<file path="src/rtl/traffic_pkg.sv">
// Shared definitions for the traffic light controller and its monitor:
// phase encoding, fault codes and default phase durations.
package traffic_pkg;

    typedef enum logic [2:0] {
        PhMainGreen  = 3'd0,
        PhMainYellow = 3'd1,
        PhWalk       = 3'd2,
        PhSideGreen  = 3'd3,
        PhSideYellow = 3'd4,
        PhUnknown    = 3'd7
    } phase_e;

    localparam logic [2:0] FaultNone      = 3'd0;
    localparam logic [2:0] FaultMainHot   = 3'd1;
    localparam logic [2:0] FaultSideHot   = 3'd2;
    localparam logic [2:0] FaultConflict  = 3'd3;
    localparam logic [2:0] FaultWalk      = 3'd4;
    localparam logic [2:0] FaultIllegal   = 3'd5;
    localparam logic [2:0] FaultTooShort  = 3'd6;
    localparam logic [2:0] FaultTooLong   = 3'd7;

    // Default durations in seconds, shared with the controller.
    localparam int unsigned DefMainGreenS = 6;
    localparam int unsigned DefSideGreenS = 3;
    localparam int unsigned DefYellowS    = 2;
    localparam int unsigned DefWalkS      = 3;
    localparam int unsigned DefExtS       = 3;
    localparam int unsigned DefTol        = 1;

    function automatic logic is_one_hot3(logic [2:0] v);
        return (v == 3'b001) || (v == 3'b010) || (v == 3'b100);
    endfunction

    // Normal sequence; UNKNOWN handling is left to the caller.
    function automatic logic step_is_legal(logic [2:0] from_ph, logic [2:0] to_ph);
        logic legal;
        legal = 1'b0;
        case (from_ph)
            PhMainGreen:  legal = (to_ph == PhMainYellow);
            PhMainYellow: legal = (to_ph == PhWalk) || (to_ph == PhSideGreen);
            PhWalk:       legal = (to_ph == PhSideGreen);
            PhSideGreen:  legal = (to_ph == PhSideYellow);
            PhSideYellow: legal = (to_ph == PhMainGreen);
            default:      legal = 1'b0;
        endcase
        return legal;
    endfunction

endpackage

</file>
<file path="src/rtl/light_phase_decoder.sv">
// Combinational decode of the seven light signals into a phase plus the
// four illegal-light condition flags.
module light_phase_decoder
    import traffic_pkg::*;
(
    input  logic       main_green,
    input  logic       main_yellow,
    input  logic       main_red,
    input  logic       side_green,
    input  logic       side_yellow,
    input  logic       side_red,
    input  logic       walk_light,
    output logic [2:0] phase,
    output logic       main_not_hot,
    output logic       side_not_hot,
    output logic       no_red,
    output logic       walk_unsafe
);

    logic [6:0] lights;

    assign lights = {main_green, main_yellow, main_red,
                     side_green, side_yellow, side_red, walk_light};

    // Exact pattern match: any extra or missing lamp decodes to UNKNOWN.
    always_comb begin
        phase = PhUnknown;
        case (lights)
            7'b100_001_0: phase = PhMainGreen;
            7'b010_001_0: phase = PhMainYellow;
            7'b001_100_0: phase = PhSideGreen;
            7'b001_010_0: phase = PhSideYellow;
            7'b001_001_1: phase = PhWalk;
            default:      phase = PhUnknown;
        endcase
    end

    // Illegal light conditions, evaluated independently of the phase decode.
    always_comb begin
        main_not_hot = !is_one_hot3({main_green, main_yellow, main_red});
        side_not_hot = !is_one_hot3({side_green, side_yellow, side_red});
        no_red       = !main_red && !side_red;
        walk_unsafe  = walk_light && !(main_red && side_red);
    end

endmodule

</file>
<file path="src/rtl/traffic_light_monitor.sv">
// Passive monitor for the traffic light controller outputs: tracks the phase,
// times it in 1 Hz ticks and latches sequence, timing and light faults.
module traffic_light_monitor
    import traffic_pkg::*;
#(
    parameter int unsigned MAIN_GREEN_S = DefMainGreenS,
    parameter int unsigned SIDE_GREEN_S = DefSideGreenS,
    parameter int unsigned YELLOW_S     = DefYellowS,
    parameter int unsigned WALK_S       = DefWalkS,
    parameter int unsigned EXT_S        = DefExtS,
    parameter int unsigned TOL          = DefTol
) (
    input  logic       clk,
    input  logic       rst,
    input  logic       new_clk,
    input  logic       main_green,
    input  logic       main_yellow,
    input  logic       main_red,
    input  logic       side_green,
    input  logic       side_yellow,
    input  logic       side_red,
    input  logic       walk_light,
    input  logic       clear_fault,
    output logic [2:0] phase,
    output logic [5:0] sec_in_phase,
    output logic       fault,
    output logic [2:0] fault_code,
    output logic [7:0] fault_count,
    output logic [7:0] cycle_count
);

    logic [2:0] dec_phase;
    logic [3:0] light_bad;

    logic       new_clk_q,   new_clk_d;
    logic [2:0] phase_q,     phase_d;
    logic [5:0] sec_q,       sec_d;
    logic       fault_q,     fault_d;
    logic [2:0] code_q,      code_d;
    logic [7:0] fcount_q,    fcount_d;
    logic [7:0] cycles_q,    cycles_d;
    logic [3:0] light_bad_q, light_bad_d;
    logic       partial_q,   partial_d;   // current phase entered from UNKNOWN
    logic       left_unk_q,  left_unk_d;  // first exit from UNKNOWN already seen
    logic       long_q,      long_d;      // too-long already reported this phase

    logic       tick;
    logic       changed;
    logic [5:0] sec_now;
    logic [7:1] raise;
    logic [2:0] new_code;
    int         win_lo;
    int         win_hi;

    light_phase_decoder u_decoder (
        .main_green   (main_green),
        .main_yellow  (main_yellow),
        .main_red     (main_red),
        .side_green   (side_green),
        .side_yellow  (side_yellow),
        .side_red     (side_red),
        .walk_light   (walk_light),
        .phase        (dec_phase),
        .main_not_hot (light_bad[0]),
        .side_not_hot (light_bad[1]),
        .no_red       (light_bad[2]),
        .walk_unsafe  (light_bad[3])
    );

    // Duration window of the phase currently held, tolerance already applied.
    always_comb begin
        win_lo = 0;
        win_hi = 63;
        case (phase_q)
            PhMainGreen: begin
                win_lo = int'(MAIN_GREEN_S) - int'(TOL);
                win_hi = int'(MAIN_GREEN_S) + int'(EXT_S) + int'(TOL);
            end
            PhSideGreen: begin
                win_lo = int'(SIDE_GREEN_S) - int'(TOL);
                win_hi = int'(SIDE_GREEN_S) + int'(EXT_S) + int'(TOL);
            end
            PhMainYellow, PhSideYellow: begin
                win_lo = int'(YELLOW_S) - int'(TOL);
                win_hi = int'(YELLOW_S) + int'(TOL);
            end
            PhWalk: begin
                win_lo = int'(WALK_S) - int'(TOL);
                win_hi = int'(WALK_S) + int'(TOL);
            end
            default: begin
                win_lo = 0;
                win_hi = 63;
            end
        endcase
    end

    // Fault detection and next-state for phase tracking and fault latching.
    always_comb begin
        tick    = new_clk && !new_clk_q;
        changed = (dec_phase != phase_q);
        // A tick coinciding with a phase change still belongs to the old phase.
        sec_now = (tick && sec_q != 6'd63) ? sec_q + 6'd1 : sec_q;

        raise        = '0;
        raise[1]     = light_bad[0] && !light_bad_q[0];
        raise[2]     = light_bad[1] && !light_bad_q[1];
        raise[3]     = light_bad[2] && !light_bad_q[2];
        raise[4]     = light_bad[3] && !light_bad_q[3];
        if (changed) begin
            if (!(phase_q == PhUnknown && !left_unk_q) &&
                !step_is_legal(phase_q, dec_phase)) begin
                raise[5] = 1'b1;
            end
            if (phase_q != PhUnknown && !partial_q && int'(sec_now) < win_lo) begin
                raise[6] = 1'b1;
            end
        end
        if (phase_q != PhUnknown && !long_q && int'(sec_now) > win_hi) begin
            raise[7] = 1'b1;
        end

        // Scan downwards so the lowest raised code is the one kept.
        new_code = FaultNone;
        for (int i = 7; i >= 1; i--) begin
            if (raise[i]) begin
                new_code = 3'(i);
            end
        end

        new_clk_d   = new_clk;
        light_bad_d = light_bad;
        phase_d     = dec_phase;
        sec_d       = changed ? 6'd0 : sec_now;
        partial_d   = changed ? (phase_q == PhUnknown) : partial_q;
        left_unk_d  = left_unk_q || (changed && phase_q == PhUnknown);
        long_d      = changed ? 1'b0 : (long_q || raise[7]);
        cycles_d    = (changed && phase_q == PhSideYellow && dec_phase == PhMainGreen)
                      ? cycles_q + 8'd1 : cycles_q;
        fcount_d    = (|raise && fcount_q != 8'd255) ? fcount_q + 8'd1 : fcount_q;

        fault_d = fault_q;
        code_d  = code_q;
        if (clear_fault) begin
            fault_d = 1'b0;
            code_d  = FaultNone;
        end
        // A fault arriving with clear_fault is latched rather than dropped.
        if (|raise && (!fault_q || clear_fault)) begin
            fault_d = 1'b1;
            code_d  = new_code;
        end
    end

    // State registers.
    always_ff @(posedge clk or posedge rst) begin
        if (rst) begin
            new_clk_q   <= 1'b0;
            phase_q     <= PhUnknown;
            sec_q       <= '0;
            fault_q     <= 1'b0;
            code_q      <= FaultNone;
            fcount_q    <= '0;
            cycles_q    <= '0;
            light_bad_q <= '0;
            partial_q   <= 1'b0;
            left_unk_q  <= 1'b0;
            long_q      <= 1'b0;
        end else begin
            new_clk_q   <= new_clk_d;
            phase_q     <= phase_d;
            sec_q       <= sec_d;
            fault_q     <= fault_d;
            code_q      <= code_d;
            fcount_q    <= fcount_d;
            cycles_q    <= cycles_d;
            light_bad_q <= light_bad_d;
            partial_q   <= partial_d;
            left_unk_q  <= left_unk_d;
            long_q      <= long_d;
        end
    end

    assign phase        = phase_q;
    assign sec_in_phase = sec_q;
    assign fault        = fault_q;
    assign fault_code   = code_q;
    assign fault_count  = fcount_q;
    assign cycle_count  = cycles_q;

endmodule
</file>
<file path="config.mk">
export PLATFORM = ihp-sg13g2
export DESIGN_NAME = traffic_light_monitor
export DESIGN_NICKNAME = d
export VERILOG_FILES = /design/src/rtl/traffic_pkg.sv /design/src/rtl/light_phase_decoder.sv /design/src/rtl/traffic_light_monitor.sv
export SDC_FILE = /design/constraint.sdc
export NUM_CORES = 1
export LEC_CHECK = 0
export BUFFER_PORTS_ARGS = -buffer_cell sg13g2_buf_2
export CORE_ASPECT_RATIO = 1.25
export CORE_MARGIN = 24
export CORE_UTILIZATION = 40
export DETAILED_ROUTE_END_ITERATION = 8
export GPL_ROUTABILITY_DRIVEN = 0
export SETUP_SLACK_MARGIN = 0.4
export SLEW_MARGIN = 20
export SYNTH_ARGS = -nofsm -noshare
export SYNTH_HDL_FRONTEND = slang
export SYNTH_HIERARCHICAL = 1
export SYNTH_SLANG_ARGS = --single-unit
</file>
<file path="constraint.sdc">
create_clock -name clk -period 2.1 [get_ports clk]
set_input_delay 0.105 -clock clk [delete_from_list [all_inputs] [get_ports clk]]
set_output_delay 0.105 -clock clk [all_outputs]
set_load 0.01 [all_outputs]
</file>
* Word-level counts from Yosys, hierarchy flattened *
Cells that the tools add are included.

operators by class
  eq/ne operators = 24
  shifts and indexed selects = 0
  muxes and demuxes = 23
  bitwise gates (word level) = 0
  add/subtract/negate cells = 3
  magnitude comparators = 2
  reductions and logical operators = 50
  divide/modulo/power cells = 0
  multipliers = 0

operators with widths
  cell                                                                    count
  7-bit by 32-bit greater-than comparator with 1-bit output               1
  7-bit by 32-bit < comparator with 1-bit output                          1
  3-bit 2-to-1 mux                                                        9
  6-bit one-hot mux with 4 select lines                                   1
  7-bit by 5-bit equality test with 1-bit output (second input constant)  3
  1-bit logical AND                                                       20
  3-bit by 2-bit equality test with 1-bit output (second input constant)  6
  8-bit by 1-bit adder with 8-bit output (second input constant)          2
  1-bit zero test                                                         16
  3-bit equality test (second input constant)                             5
  3-bit one-hot mux with 5 select lines                                   1
  3-bit by 1-bit equality test with 1-bit output (second input constant)  4
  6-bit 2-to-1 mux                                                        2
  3-bit one-hot mux with 3 select lines                                   1
  1-bit logical OR                                                        8
  8-bit inequality test (second input constant)                           1
  7-bit by 6-bit equality test with 1-bit output (second input constant)  1
  7-bit equality test (second input constant)                             1
  1-bit 2-to-1 mux                                                        7
  7-bit OR reduction                                                      1
  6-bit by 1-bit adder with 6-bit output (second input constant)          1
  3-bit zero test                                                         2
  6-bit inequality test (second input constant)                           1
  1-bit one-hot mux with 5 select lines                                   1
  other kinds (5)                                                         6

word-level totals
  RAM bits = 0
  bits in registers = 37
  bits in latches = 0
  bits in read-only memories = 0
  logic and storage cells = 113
  input port bits = 11
  memories = 0
  output and inout bits = 29

* Longest topological paths before layout *
Gate-level depths: netlist of the first run.

  word-level depth = 17
  depth in mapped cells = 15
  gate-level depth less buffers = 12

* Modules after synthesis *
The synthesis of the first run kept the hierarchy.

by module, submodules not included
  module                 area each (um^2)  seq. area each (um^2)  times used  cells each
  traffic_light_monitor  3748.3            1812.6                 1           234
  light_phase_decoder    393.6             0.0                    1           34

* Least setup slack after synthesis of the first run *
OpenSTA, ideal clock, no wires.

  kind = input-to-reg
  start point = in side_red
  end point = reg fcount_q[2], in the netlist fault_count[2]
  arrival time = 1634 ps
  data required time = 1976 ps
  setup time = 124 ps
  cell stages on the path = 15
  path slack = 342 ps
  path buffers = 3
  path through = buf_8 nor2b_2 nor2b_1 a22oi_1 or3_1 buf_2 nor2b_1 a21oi_1 nor4_1 or4_1 or3_2 nand4_1 buf_4 nand4_1 xnor2_1

on the way
  cells in the longest elaborated chain, start to end = 12
  elaborated cells between the ends (all ways) = 35
  classes of those cells = 13 x eq/ne; 5 x mux; 17 x reduce/logical

ends and longest elaborated chain
  element                                                                       line                                  RTL
  from (decl)                                                                   traffic_light_monitor.sv:21           input logic side_red,
  7-bit by 5-bit equality test with 1-bit output, or another cell as far along  light_phase_decoder.sv:28             case (lights)
  3-bit one-hot mux with 5 select lines *                                       light_phase_decoder.sv:28
  named net dec_phase[1]                                                        traffic_light_monitor.sv:32           logic [2:0] dec_phase;
  3-bit by 2-bit equality test with 1-bit output (on tied branches)             traffic_pkg.sv:41, traffic_pkg.sv:42
  1-bit logical OR                                                              traffic_pkg.sv:41                     PhMainYellow: legal = (to_ph == PhWalk) || (to_ph == PhSideGreen);
  1-bit one-hot mux with 5 select lines                                         traffic_pkg.sv:39                     case (from_ph)
  1-bit 2-to-1 mux                                                              traffic_light_monitor.sv:110          if (changed) begin
  1-bit zero test                                                               traffic_light_monitor.sv:112          !step_is_legal(phase_q, dec_phase)) begin
  1-bit logical AND                                                             traffic_light_monitor.sv:111          if (!(phase_q == PhUnknown && !left_unk_q) &&
  1-bit 2-to-1 mux                                                              traffic_light_monitor.sv:111
  2-bit 2-to-1 mux *                                                            traffic_light_monitor.sv:110
  7-bit OR reduction *                                                          traffic_light_monitor.sv:140          fcount_d = (|raise && fcount_q != 8'd255) ? fcount_q + 8'd1 : fcount_q;
  1-bit logical AND *                                                           traffic_light_monitor.sv:140
  to (signal assigned)                                                          traffic_light_monitor.sv:175          fcount_q <= fcount_d;
  to (decl)                                                                     traffic_light_monitor.sv:40           logic [7:0] fcount_q, fcount_d;

Mark *: on every way through the listed nets, which the timed path passes. The rest lies on a longest branch. The select of a mux whose other input is x is not followed.
A chain may end at the register's enable or synchronous reset.

* Worst setup path in the final report of the first run *
  start point = in main_yellow
  end point = reg fcount_q[0], in the netlist fault_count[0]

on the way
  cells in the longest elaborated chain, start to end = 12
  elaborated cells between the ends (all ways) = 28
  classes of those cells = 13 x eq/ne; 5 x mux; 10 x reduce/logical

ends and longest elaborated chain
  element                                                                       line                                  RTL
  from (decl)                                                                   traffic_light_monitor.sv:17           input logic main_yellow,
  7-bit by 5-bit equality test with 1-bit output, or another cell as far along  light_phase_decoder.sv:28
  3-bit one-hot mux with 5 select lines *                                       light_phase_decoder.sv:28
  named net dec_phase[0]                                                        traffic_light_monitor.sv:32
  3-bit by 2-bit equality test with 1-bit output (on tied branches)             traffic_pkg.sv:41, traffic_pkg.sv:42
  1-bit logical OR                                                              traffic_pkg.sv:41
  1-bit one-hot mux with 5 select lines                                         traffic_pkg.sv:39
  1-bit 2-to-1 mux                                                              traffic_light_monitor.sv:110
  1-bit zero test                                                               traffic_light_monitor.sv:112
  1-bit logical AND                                                             traffic_light_monitor.sv:111
  1-bit 2-to-1 mux                                                              traffic_light_monitor.sv:111
  2-bit 2-to-1 mux *                                                            traffic_light_monitor.sv:110
  7-bit OR reduction *                                                          traffic_light_monitor.sv:140
  1-bit logical AND *                                                           traffic_light_monitor.sv:140

Marked as above.

==> results.yml, run 1 <==
floorplanning:
  fp.dieH_um: 162
  start_util: 0.417
  chipWidth_um: 139
  rows: 29
  core_sq_mm: 0.00994
  die_area_sq_mm: 0.0225
  pin_count: 40
  nWellTaps: 0
routing:
  wire_per_inst_um: 22.0
  drc_errors: 0
  drt-initial-drc-count: 139
  via_per_inst: 5.93
  vias: 2112
  routed_wl_um: 7850
  postRouteAntennaNets: 0
  dr.pass1.iters: 4
synthesis:
  ys_warn_count: 4
  synthDistinctLibCells: 37
  synth_area_per_cell_sq_um: 15.5
  yosysSeqAreaShare: 0.438
  synthesis.area_sq_mm: 0.00414
  synthDominantCellAreaShare: 0.438
  syn_nets: 279
  ys_seq_elements: 37
  synth_area_leader_cell: "dfrbpq_1"
  synthCells: 268
  synth_area_leaders: "dfrbpq_1, o21ai_1, a21oi_1, nor2_1, nand2b_1"
  synthFlopType: "dfrbpq_1"
power_and_ir_drop:
  total_leakage_power_nw: 330
  power_density_mw_per_mm2: 388
  ir_worst_vdd_v: 0.00258
timing:
  tns_ns: 0
  drv_fanout: 0
  fmax_mhz: 583
  finClkSkew_ns: 0.0111
  rsz0062_at_grt: "yes"
  worstMarginPinSlew_ns: 0.314
  fin_crit_sh: 0.817
  slew_headroom: 0.875
  slew_violations: 0
  setup-violations-final: 0
  finalHoldViolations: 0
  fin_crit_ns: 1.72
  setup_ws_ns: 0.385
setup_path:
  worstReg2RegEnd: "fault_count[0]"
  cp_data_required_time_ns: 2.21
  cp_cell_sequence: "buf_16 > xor2_1 > a22oi_1 > nor4_2 > o21ai_1 > buf_1 > a22oi_1 > o21ai_1 > a221oi_1 > nor2b_1 > nor2_2 > nand4_1 > buf_2 > and2_1 > xor2_1"
  slowest_delay_ns: 0.17
  worstPathArrival_ns: 1.82
  start_kind: "primary input"
  worstPathMaxFanout: 7
  r2r_cells: 10
  crit_type: "in -> reg"
  startpoint: "main_yellow"
  cp.buffers_inverters: 3
  critPathSlowestCell: "xor2_1"
  r2r_setup_slack_ns: 0.44
  cpLargestDelayFamily: "simple AND/OR/NAND/NOR gates"
  reg2reg_from: "phase[1]"
  worstSetupEndpointType: "register"
hold_path:
  hold_path.class: "in -> reg"
  min_to: "light_bad_q[2]"
  min_path_cells: 2
  holdCritStartpoint: "side_red"
global_route:
  grt_pass1_wl_um: 12200
  grt_max_degree: 9
  antenna_found_initial: 0
  grt_pass1_vias: 2074
  gr-total-overflow: 0
  grt_use_total: 0.0476
cells_and_area:
  final_layout_size_suffix_gt1_frac: 0.208
  num-nets-final: 366
  synthToLayoutAreaGrowth_pct: 19.1
  diodes: 0
clocking:
  cts_htree_levels: 3
  root_buffer: "buf_4"
  clockBufferDepth: 2
  numCtsBuffers: 9
  path_clk_slew_ns: 0.04
  clock-sinks: 37
  cts_tree: "built"
  insertion_delay_ns: 0.23
place:
  pre_cts_ws_ns: 0.0807
  portBuffers: 39
  dp_hpwl_um: 5740
run_status:
  status: "complete, no violations"
run:
  maxCapViolCount: 0
[cell families after synthesis]
logic type,synth area share
flops,0.438
simple gates,0.269
buf+inv,0.0802
xor+xnor,0.0561
compound gates,0.148
mux,0.00876
[worst register-to-register path: cells and delay by family, from the launching register on]
family,cells,stage delay [ns]
AND/OR/NAND/NOR,6,0.77
buffers and inverters,2,0.28
flip-flops,1,0.24
AO/OA/AOI/OAI,1,0.14
XOR/XNOR,1,0.09
[Yosys cell counts (6+ instances only)]
library cell,instances
nand3_1,9
nor2b_1,14
xor2_1,8
nand2b_1,14
nor2_1,21
a21oi_1,20
o21ai_1,25
inv_1,22
dfrbpq_1,37
a22oi_1,9
nand2_1,9
nor3_1,13
xnor2_1,8
and2_1,6
[power breakdown]
| group | switching (mW) | internal [mW] |
|---|---|---|
| sequential | 0.0859 | 1.11 |
| clock | 0.161 | 0.161 |
| combinational | 0.199 | 0.196 |
[area by class of cell]
cell class	count	area, sq um
repair buffers	89	813
inverters	22	120
clock inverters	3	16.3
clock buffers	9	131
flip-flops and latches	37	1810
fillers	622	5010
multi-input cells	196	2040
[registers in the layout, summed over array words and instances, names as in the netlist]
signal        count
light_bad_q       4
phase             3
long_q            1
fault             1
fault_count       8
partial_q         1
new_clk_q         1
sec_in_phase      6
cycle_count       8
left_unk_q        1
fault_code        3
[per-layer routing]
layer / up-vias / track usage / wire (um)
Metal4: 2 / 0 / 109
Metal1: 1138 / - / -
Metal5: - / 0 / 17
Metal3: 33 / 0.0756 / 3370
Metal2: 939 / 0.120 / 4350
[repair_timing]
action	in CTS	in global routing
endpoints found under the setup margin	6	14
hold endpoints to repair	1	0
hold buffers	1	0
setup buffers	3	23
resized for setup	1	21
pin swaps	2	16
[cells in the final DEF, fill, tap and decap left out, types with 3 or more instances in the layout]
cell,Yosys,final
nor3_1,13,12
buf_4,3,9
nand3b_1,3,3
a221oi_1,3,3
and2_1,6,5
a21oi_1,20,20
a22oi_1,9,9
a21o_1,5,5
o21ai_1,25,25
or4_1,3,3
xor2_1,8,8
inv_1,22,25
nor2b_2,1,4
nand3_1,9,9
nand2_1,9,9
nor2_2,1,5
and3_1,3,3
buf_1,1,41
xnor2_1,8,8
buf_2,5,45
nor4_2,2,3
nor2_1,21,17
dfrbpq_1,37,37
nand4_1,5,5
nor2b_1,14,11
nand2b_1,14,14
[per-stage QoR]
| stage | util | instance area, sq um | total power [mW] | hold WS, ns | cells |
|---|---|---|---|---|---|
| after CTS | 0.467 | 4640 | 1.90 | 0.0472 | 333 |
| after floorplan | - | 4160 | 1.43 | 0.137 | 268 |
| final | 0.496 | 4940 | 1.92 | 0.0643 | 356 |
| after detailed placement | 0.448 | 4450 | 1.58 | 0.217 | 317 |
| after global placement | 0.448 | 4450 | 1.58 | 0.215 | 317 |
| after global routing | 0.496 | 4940 | 2.03 | 0.0559 | 356 |
[worst max-delay path by stage]
stage	endpoint	slack [ns]	depth (start not counted)
6_report	fault_count[0]	0.38	15
5_1_grt	fault_count[0]	0.24	15
4_1_cts	cycle_count[7]	0.39	14
3_5_place_dp	cycle_count[7]	0.08	14
3_3_place_gp	cycle_count[7]	0.14	14
2_1_floorplan	fault_count[2]	0.39	15
Note: power is estimated with default switching activity, not from simulation.
==> inputs of run 2 (changes only) <==
Clock period 2.1 ns to 1.5 ns, I/O delays scaled along.
==> results.yml, run 2 (same netlist as run 1, synthesis figures left out) <==
floorplanning:
  start_util: 0.417
  core_sq_mm: 0.00994
  chipWidth_um: 139
  nWellTaps: 0
  pin_count: 40
  fp.dieH_um: 162
  rows: 29
  die_area_sq_mm: 0.0225
clocking:
  cts_tree: "built"
  cts_htree_levels: 3
  insertion_delay_ns: 0.23
  root_buffer: "buf_4"
  path_clk_slew_ns: 0.04
  postCtsHoldBufs: 0
  numCtsBuffers: 9
  clock-sinks: 37
  clockBufferDepth: 2
timing:
  fmax_mhz: 613
  setup_ws_ns: -0.132
  fin_crit_ns: 1.63
  slew_headroom: 0.905
  drv_fanout: 0
  fin_crit_sh: 1.09
  finalHoldViolations: 0
  finClkSkew_ns: 0.00665
  rsz0062_at_grt: "yes"
  worstMarginPinSlew_ns: 0.237
  slew_violations: 0
  setup-violations-final: 16
setup_path:
  crit_end: "fault_count[6]"
  worstSetupEndpointType: "register"
  reg2reg_from: "new_clk_q"
  startpoint: "main_green"
  worstPathMaxFanout: 6
  cp_data_required_time_ns: 1.61
  worstPathArrival_ns: 1.74
  r2r_setup_slack_ns: -0.09
  start_kind: "primary input"
  r2r_cells: 11
  crit_type: "in -> reg"
  worstReg2RegEnd: "fault_count[6]"
run_status:
  violations: "negative setup slack"
  status: "complete, but fails checks"
routing:
  dr.pass1.iters: 4
  via_per_inst: 5.59
  drt-initial-drc-count: 117
  postRouteAntennaNets: 0
  wire_per_inst_um: 21.6
  drc_errors: 0
  vias: 2303
  routed_wl_um: 8890
cells_and_area:
  num-nets-final: 422
  final_layout_size_suffix_gt1_frac: 0.272
  multiInputGateArea_sq_mm: 0.00216
  num-fill-cells: 577
  layout_commonest_cell: "buf_1"
  synthToLayoutAreaGrowth_pct: 35.6
  final_cell_mix: "buf_1, buf_2, dfrbpq_1"
  design_area_sq_mm: 0.00562
  diodes: 0
  seq_area_sq_mm: 0.00181
hold_path:
  holdCritStartpoint: "new_clk"
  hold_path.class: "in -> reg"
run:
  maxCapViolCount: 0
place:
  dp_hpwl_um: 6630
  place_area_sq_mm: 0.00491
  portBuffers: 39
  pre_cts_ws_ns: -0.410
global_route:
  grt_pass1_vias: 2212
  grt_use_total: 0.0533
  gr-total-overflow: 0
  grt_most_used_layer: "Metal2"
  use_metal2: 0.154
  grt_pass1_wl_um: 13700
  metal4_usage: 0
  grt_max_degree: 9
  antenna_found_initial: 0
  metal3_usage: 0.0695
power_and_ir_drop:
  total_power_mw: 2.80
  total_leakage_power_nw: 302
  power_density_mw_per_mm2: 498
  ir_worst_vdd_v: 0.00371
run 2: changes by cell type in the layout (fill, tap and decap cells not counted), sizes merged:
cell and delta:
buf +57, dlygate4sd3 -1
run 2: through the flow:
step / hold slack [ns] / util / cells / setup TNS, ns
final: 0.0300 / 0.565 / 412 / -1.32
after detailed placement: 0.258 / 0.494 / 371 / -5.16
after CTS: 0.0230 / 0.548 / 404 / -0.634
after global placement: 0.250 / 0.494 / 371 / -4.54
after floorplan: 0.107 / - / 268 / -1.15
after global routing: 0.0177 / 0.565 / 412 / -3.15
run 2: power by group:
group / switching [mW] / internal (mW)
Combinational: 0.333 / 0.345
Sequential: 0.108 / 1.56
Clock: 0.226 / 0.226
run 2: layout make-up:
cell class,count,area share
Clock inverter,3,0.00291
Timing Repair Buffer,145,0.245
Multi-Input combinational cell,196,0.384
Sequential cell,37,0.323
Clock buffer,9,0.0233
Inverter,22,0.0216
run 2: worst max-delay path, cell delays in order:
cell     delay (ns)
buf_16         0.05
xor2_1         0.12
buf_2          0.11
a22oi_1        0.09
or3_1          0.21
buf_1          0.09
nor2b_2        0.09
a21oi_2        0.07
nor4_2         0.05
or4_1          0.16
or3_2          0.19
nand4_1        0.05
buf_2          0.11
and3_1         0.14
mux2_1         0.16
run 2: how the worst min path moves through the flow:
stage	end	cells past startpoint
CTS	new_clk_q	2
finish	new_clk_q	2
global placement	new_clk_q	2
floorplan	new_clk_q	0
detailed placement	new_clk_q	2
global route	new_clk_q	2
run 2: layer usage:
| layer | vias up | wire [um] |
|---|---|---|
| Metal2 | 1002 | 5420 |
| Metal1 | 1248 | - |
| Metal5 | - | 0 |
| Metal3 | 53 | 3150 |
| Metal4 | 0 | 311 |
run 2: repair_timing:
| item | CTS | global route |
|---|---|---|
| resized for setup | 35 | 18 |
| setup buffers | 21 | 8 |
| endpoints found under the setup margin | 29 | 29 |
| endpoints found under the hold margin | 0 | 0 |
| pin swaps | 16 | 20 |
==> inputs of run 3 (changes only) <==
Settings changed: REMOVE_ABC_BUFFERS from default to 1.
==> results.yml, run 3 (same netlist as run 1, synthesis figures left out) <==
run_status:
  status: "complete, but fails checks"
  violations: "negative setup slack"
setup_path:
  cp_data_required_time_ns: 1.61
  worstPathArrival_ns: 1.80
  start_kind: "primary input"
  worstPathMaxFanout: 7
  worstSetupEndpointType: "register"
  crit_type: "in -> reg"
routing:
  drt-initial-drc-count: 118
  drc_errors: 0
  vias: 2288
  wire_per_inst_um: 20.5
  routed_wl_um: 8510
  postRouteAntennaNets: 0
  dr.pass1.iters: 4
  via_per_inst: 5.51
hold_path:
  hold_path.class: "in -> reg"
timing:
  slew_headroom: 0.908
  fin_crit_ns: 1.70
  fin_crit_sh: 1.13
  setup-violations-final: 17
  setup_ws_ns: -0.197
  finalHoldViolations: 0
  tns_ns: -2.14
  worstMarginPinSlew_ns: 0.230
  slew_violations: 0
  finClkSkew_ns: 0.00513
  rsz0062_at_grt: "yes"
  drv_fanout: 0
  fmax_mhz: 589
clocking:
  cts_tree: "built"
  path_clk_slew_ns: 0.04
  numCtsBuffers: 9
  postCtsHoldBufs: 0
  root_buffer: "buf_4"
  clockBufferDepth: 2
  cts_htree_levels: 3
  insertion_delay_ns: 0.22
  clock-sinks: 37
cells_and_area:
  design_area_sq_mm: 0.00563
  final_cell_mix: "buf_1, buf_2, dfrbpq_1"
  layout_commonest_cell: "buf_1"
  synthToLayoutAreaGrowth_pct: 36.0
  postLayoutCoreUtil: 0.566
  num-fill-cells: 590
  final_layout_size_suffix_gt1_frac: 0.267
  diodes: 0
  num-nets-final: 425
power_and_ir_drop:
  seqPwrFrac: 0.599
  p_sw_uw: 648
  power_switching_share: 0.233
  total_power_mw: 2.78
  power_frac_comb: 0.241
  power_density_mw_per_mm2: 494
  ir_worst_vdd_v: 0.00442
  p_int_mw: 2.14
  clockPowerShare: 0.159
  total_leakage_power_nw: 298
run:
  maxCapViolCount: 0
place:
  dp_hpwl_um: 6280
  place_area_sq_mm: 0.00497
  portBuffers: 39
global_route:
  grt_pass1_vias: 2264
  grt_use_total: 0.0528
  grt_max_degree: 9
  antenna_found_initial: 0
  grt_pass1_wl_um: 13500
  gr-total-overflow: 0
floorplanning:
  pin_count: 40
  chipWidth_um: 139
  die_area_sq_mm: 0.0225
  rows: 29
  nWellTaps: 0
  core_sq_mm: 0.00994
  fp.dieH_um: 162
  start_util: 0.417
==> run 3: cell types whose count changed in the layout (fill, tap and decap cells not counted), moves of 2 or more <==
cell     change
nor2b_2      -3
buf_8        +2
a21oi_1      +2
a21oi_2      -2
nor2b_1      +3
buf_4        +4
==> run 3: timing repair <==
item / CTS / global route
setup buffers: 18 / 7
resized for setup: 39 / 14
endpoints found under the setup margin: 29 / 29
pin swaps: 24 / 20
==> run 3: worst paths after layout <==
| kind | from | end | slack (ns) | depth (start not counted) |
|---|---|---|---|---|
| max | main_green | fault_count[2] | -0.20 | 18 |
| min | new_clk | new_clk_q | 0.02 | 2 |
| max reg2reg | new_clk_q | fault_count[2] | -0.10 | 11 |
| min reg2reg | cycle_count[7] | cycle_count[7] | 0.28 | 1 |
| max in group asynchronous | rst | fault_code[0] | 0.90 | 4 |
| min in group asynchronous | rst | cycle_count[0] | 0.17 | 2 |
==> run 3: worst max-delay path, cell delays in order <==
cell,delay [ns]
buf_16,0.05
xor2_1,0.13
a22oi_1,0.12
nor4_2,0.16
buf_1,0.11
buf_2,0.08
a21oi_2,0.03
buf_8,0.09
inv_1,0.05
nor3_2,0.05
o21ai_1,0.10
a21oi_1,0.09
or3_2,0.19
nand4_1,0.05
buf_4,0.12
buf_8,0.08
nand4_1,0.12
xnor2_1,0.11
==> run 3: metrics by stage <==
step / cells / hold slack, ns / worst slack [ns]
after detailed placement: 378 / 0.258 / -0.564
after global routing: 415 / 0.00554 / -0.320
after floorplan: 255 / 0.107 / -0.405
after CTS: 408 / 0.0163 / -0.109
after global placement: 378 / 0.255 / -0.491
final: 415 / 0.0243 / -0.197
==> run 3: final cells by class <==
type                            instances  area [sq um]  share of cell area
Clock buffer                            9           131              0.0232
Clock inverter                          3          16.3             0.00290
Inverter                               22           120              0.0213
Multi-Input combinational cell        196          2130               0.378
Sequential cell                        37          1810               0.322
Timing Repair Buffer                  148          1420               0.253
==> run 3: power groups by stage <==
stage	Combinational, mW	Sequential [mW]	Clock (mW)
6_report	0.672	1.67	0.444
5_1_grt	0.748	1.69	0.506
4_1_cts	0.657	1.67	0.460
3_5_place_dp	0.595	1.68	0
3_3_place_gp	0.585	1.68	0
2_1_floorplan	0.273	1.70	0
==> run 3: layer usage <==
| metal | routed length [um] | up-vias | track usage |
|---|---|---|---|
| Metal1 | - | 1254 | - |
| Metal2 | 4830 | 987 | 0.147 |
| Metal3 | 3340 | 47 | 0.0732 |
| Metal4 | 338 | 0 | 0 |
| Metal5 | 0 | - | 0 |
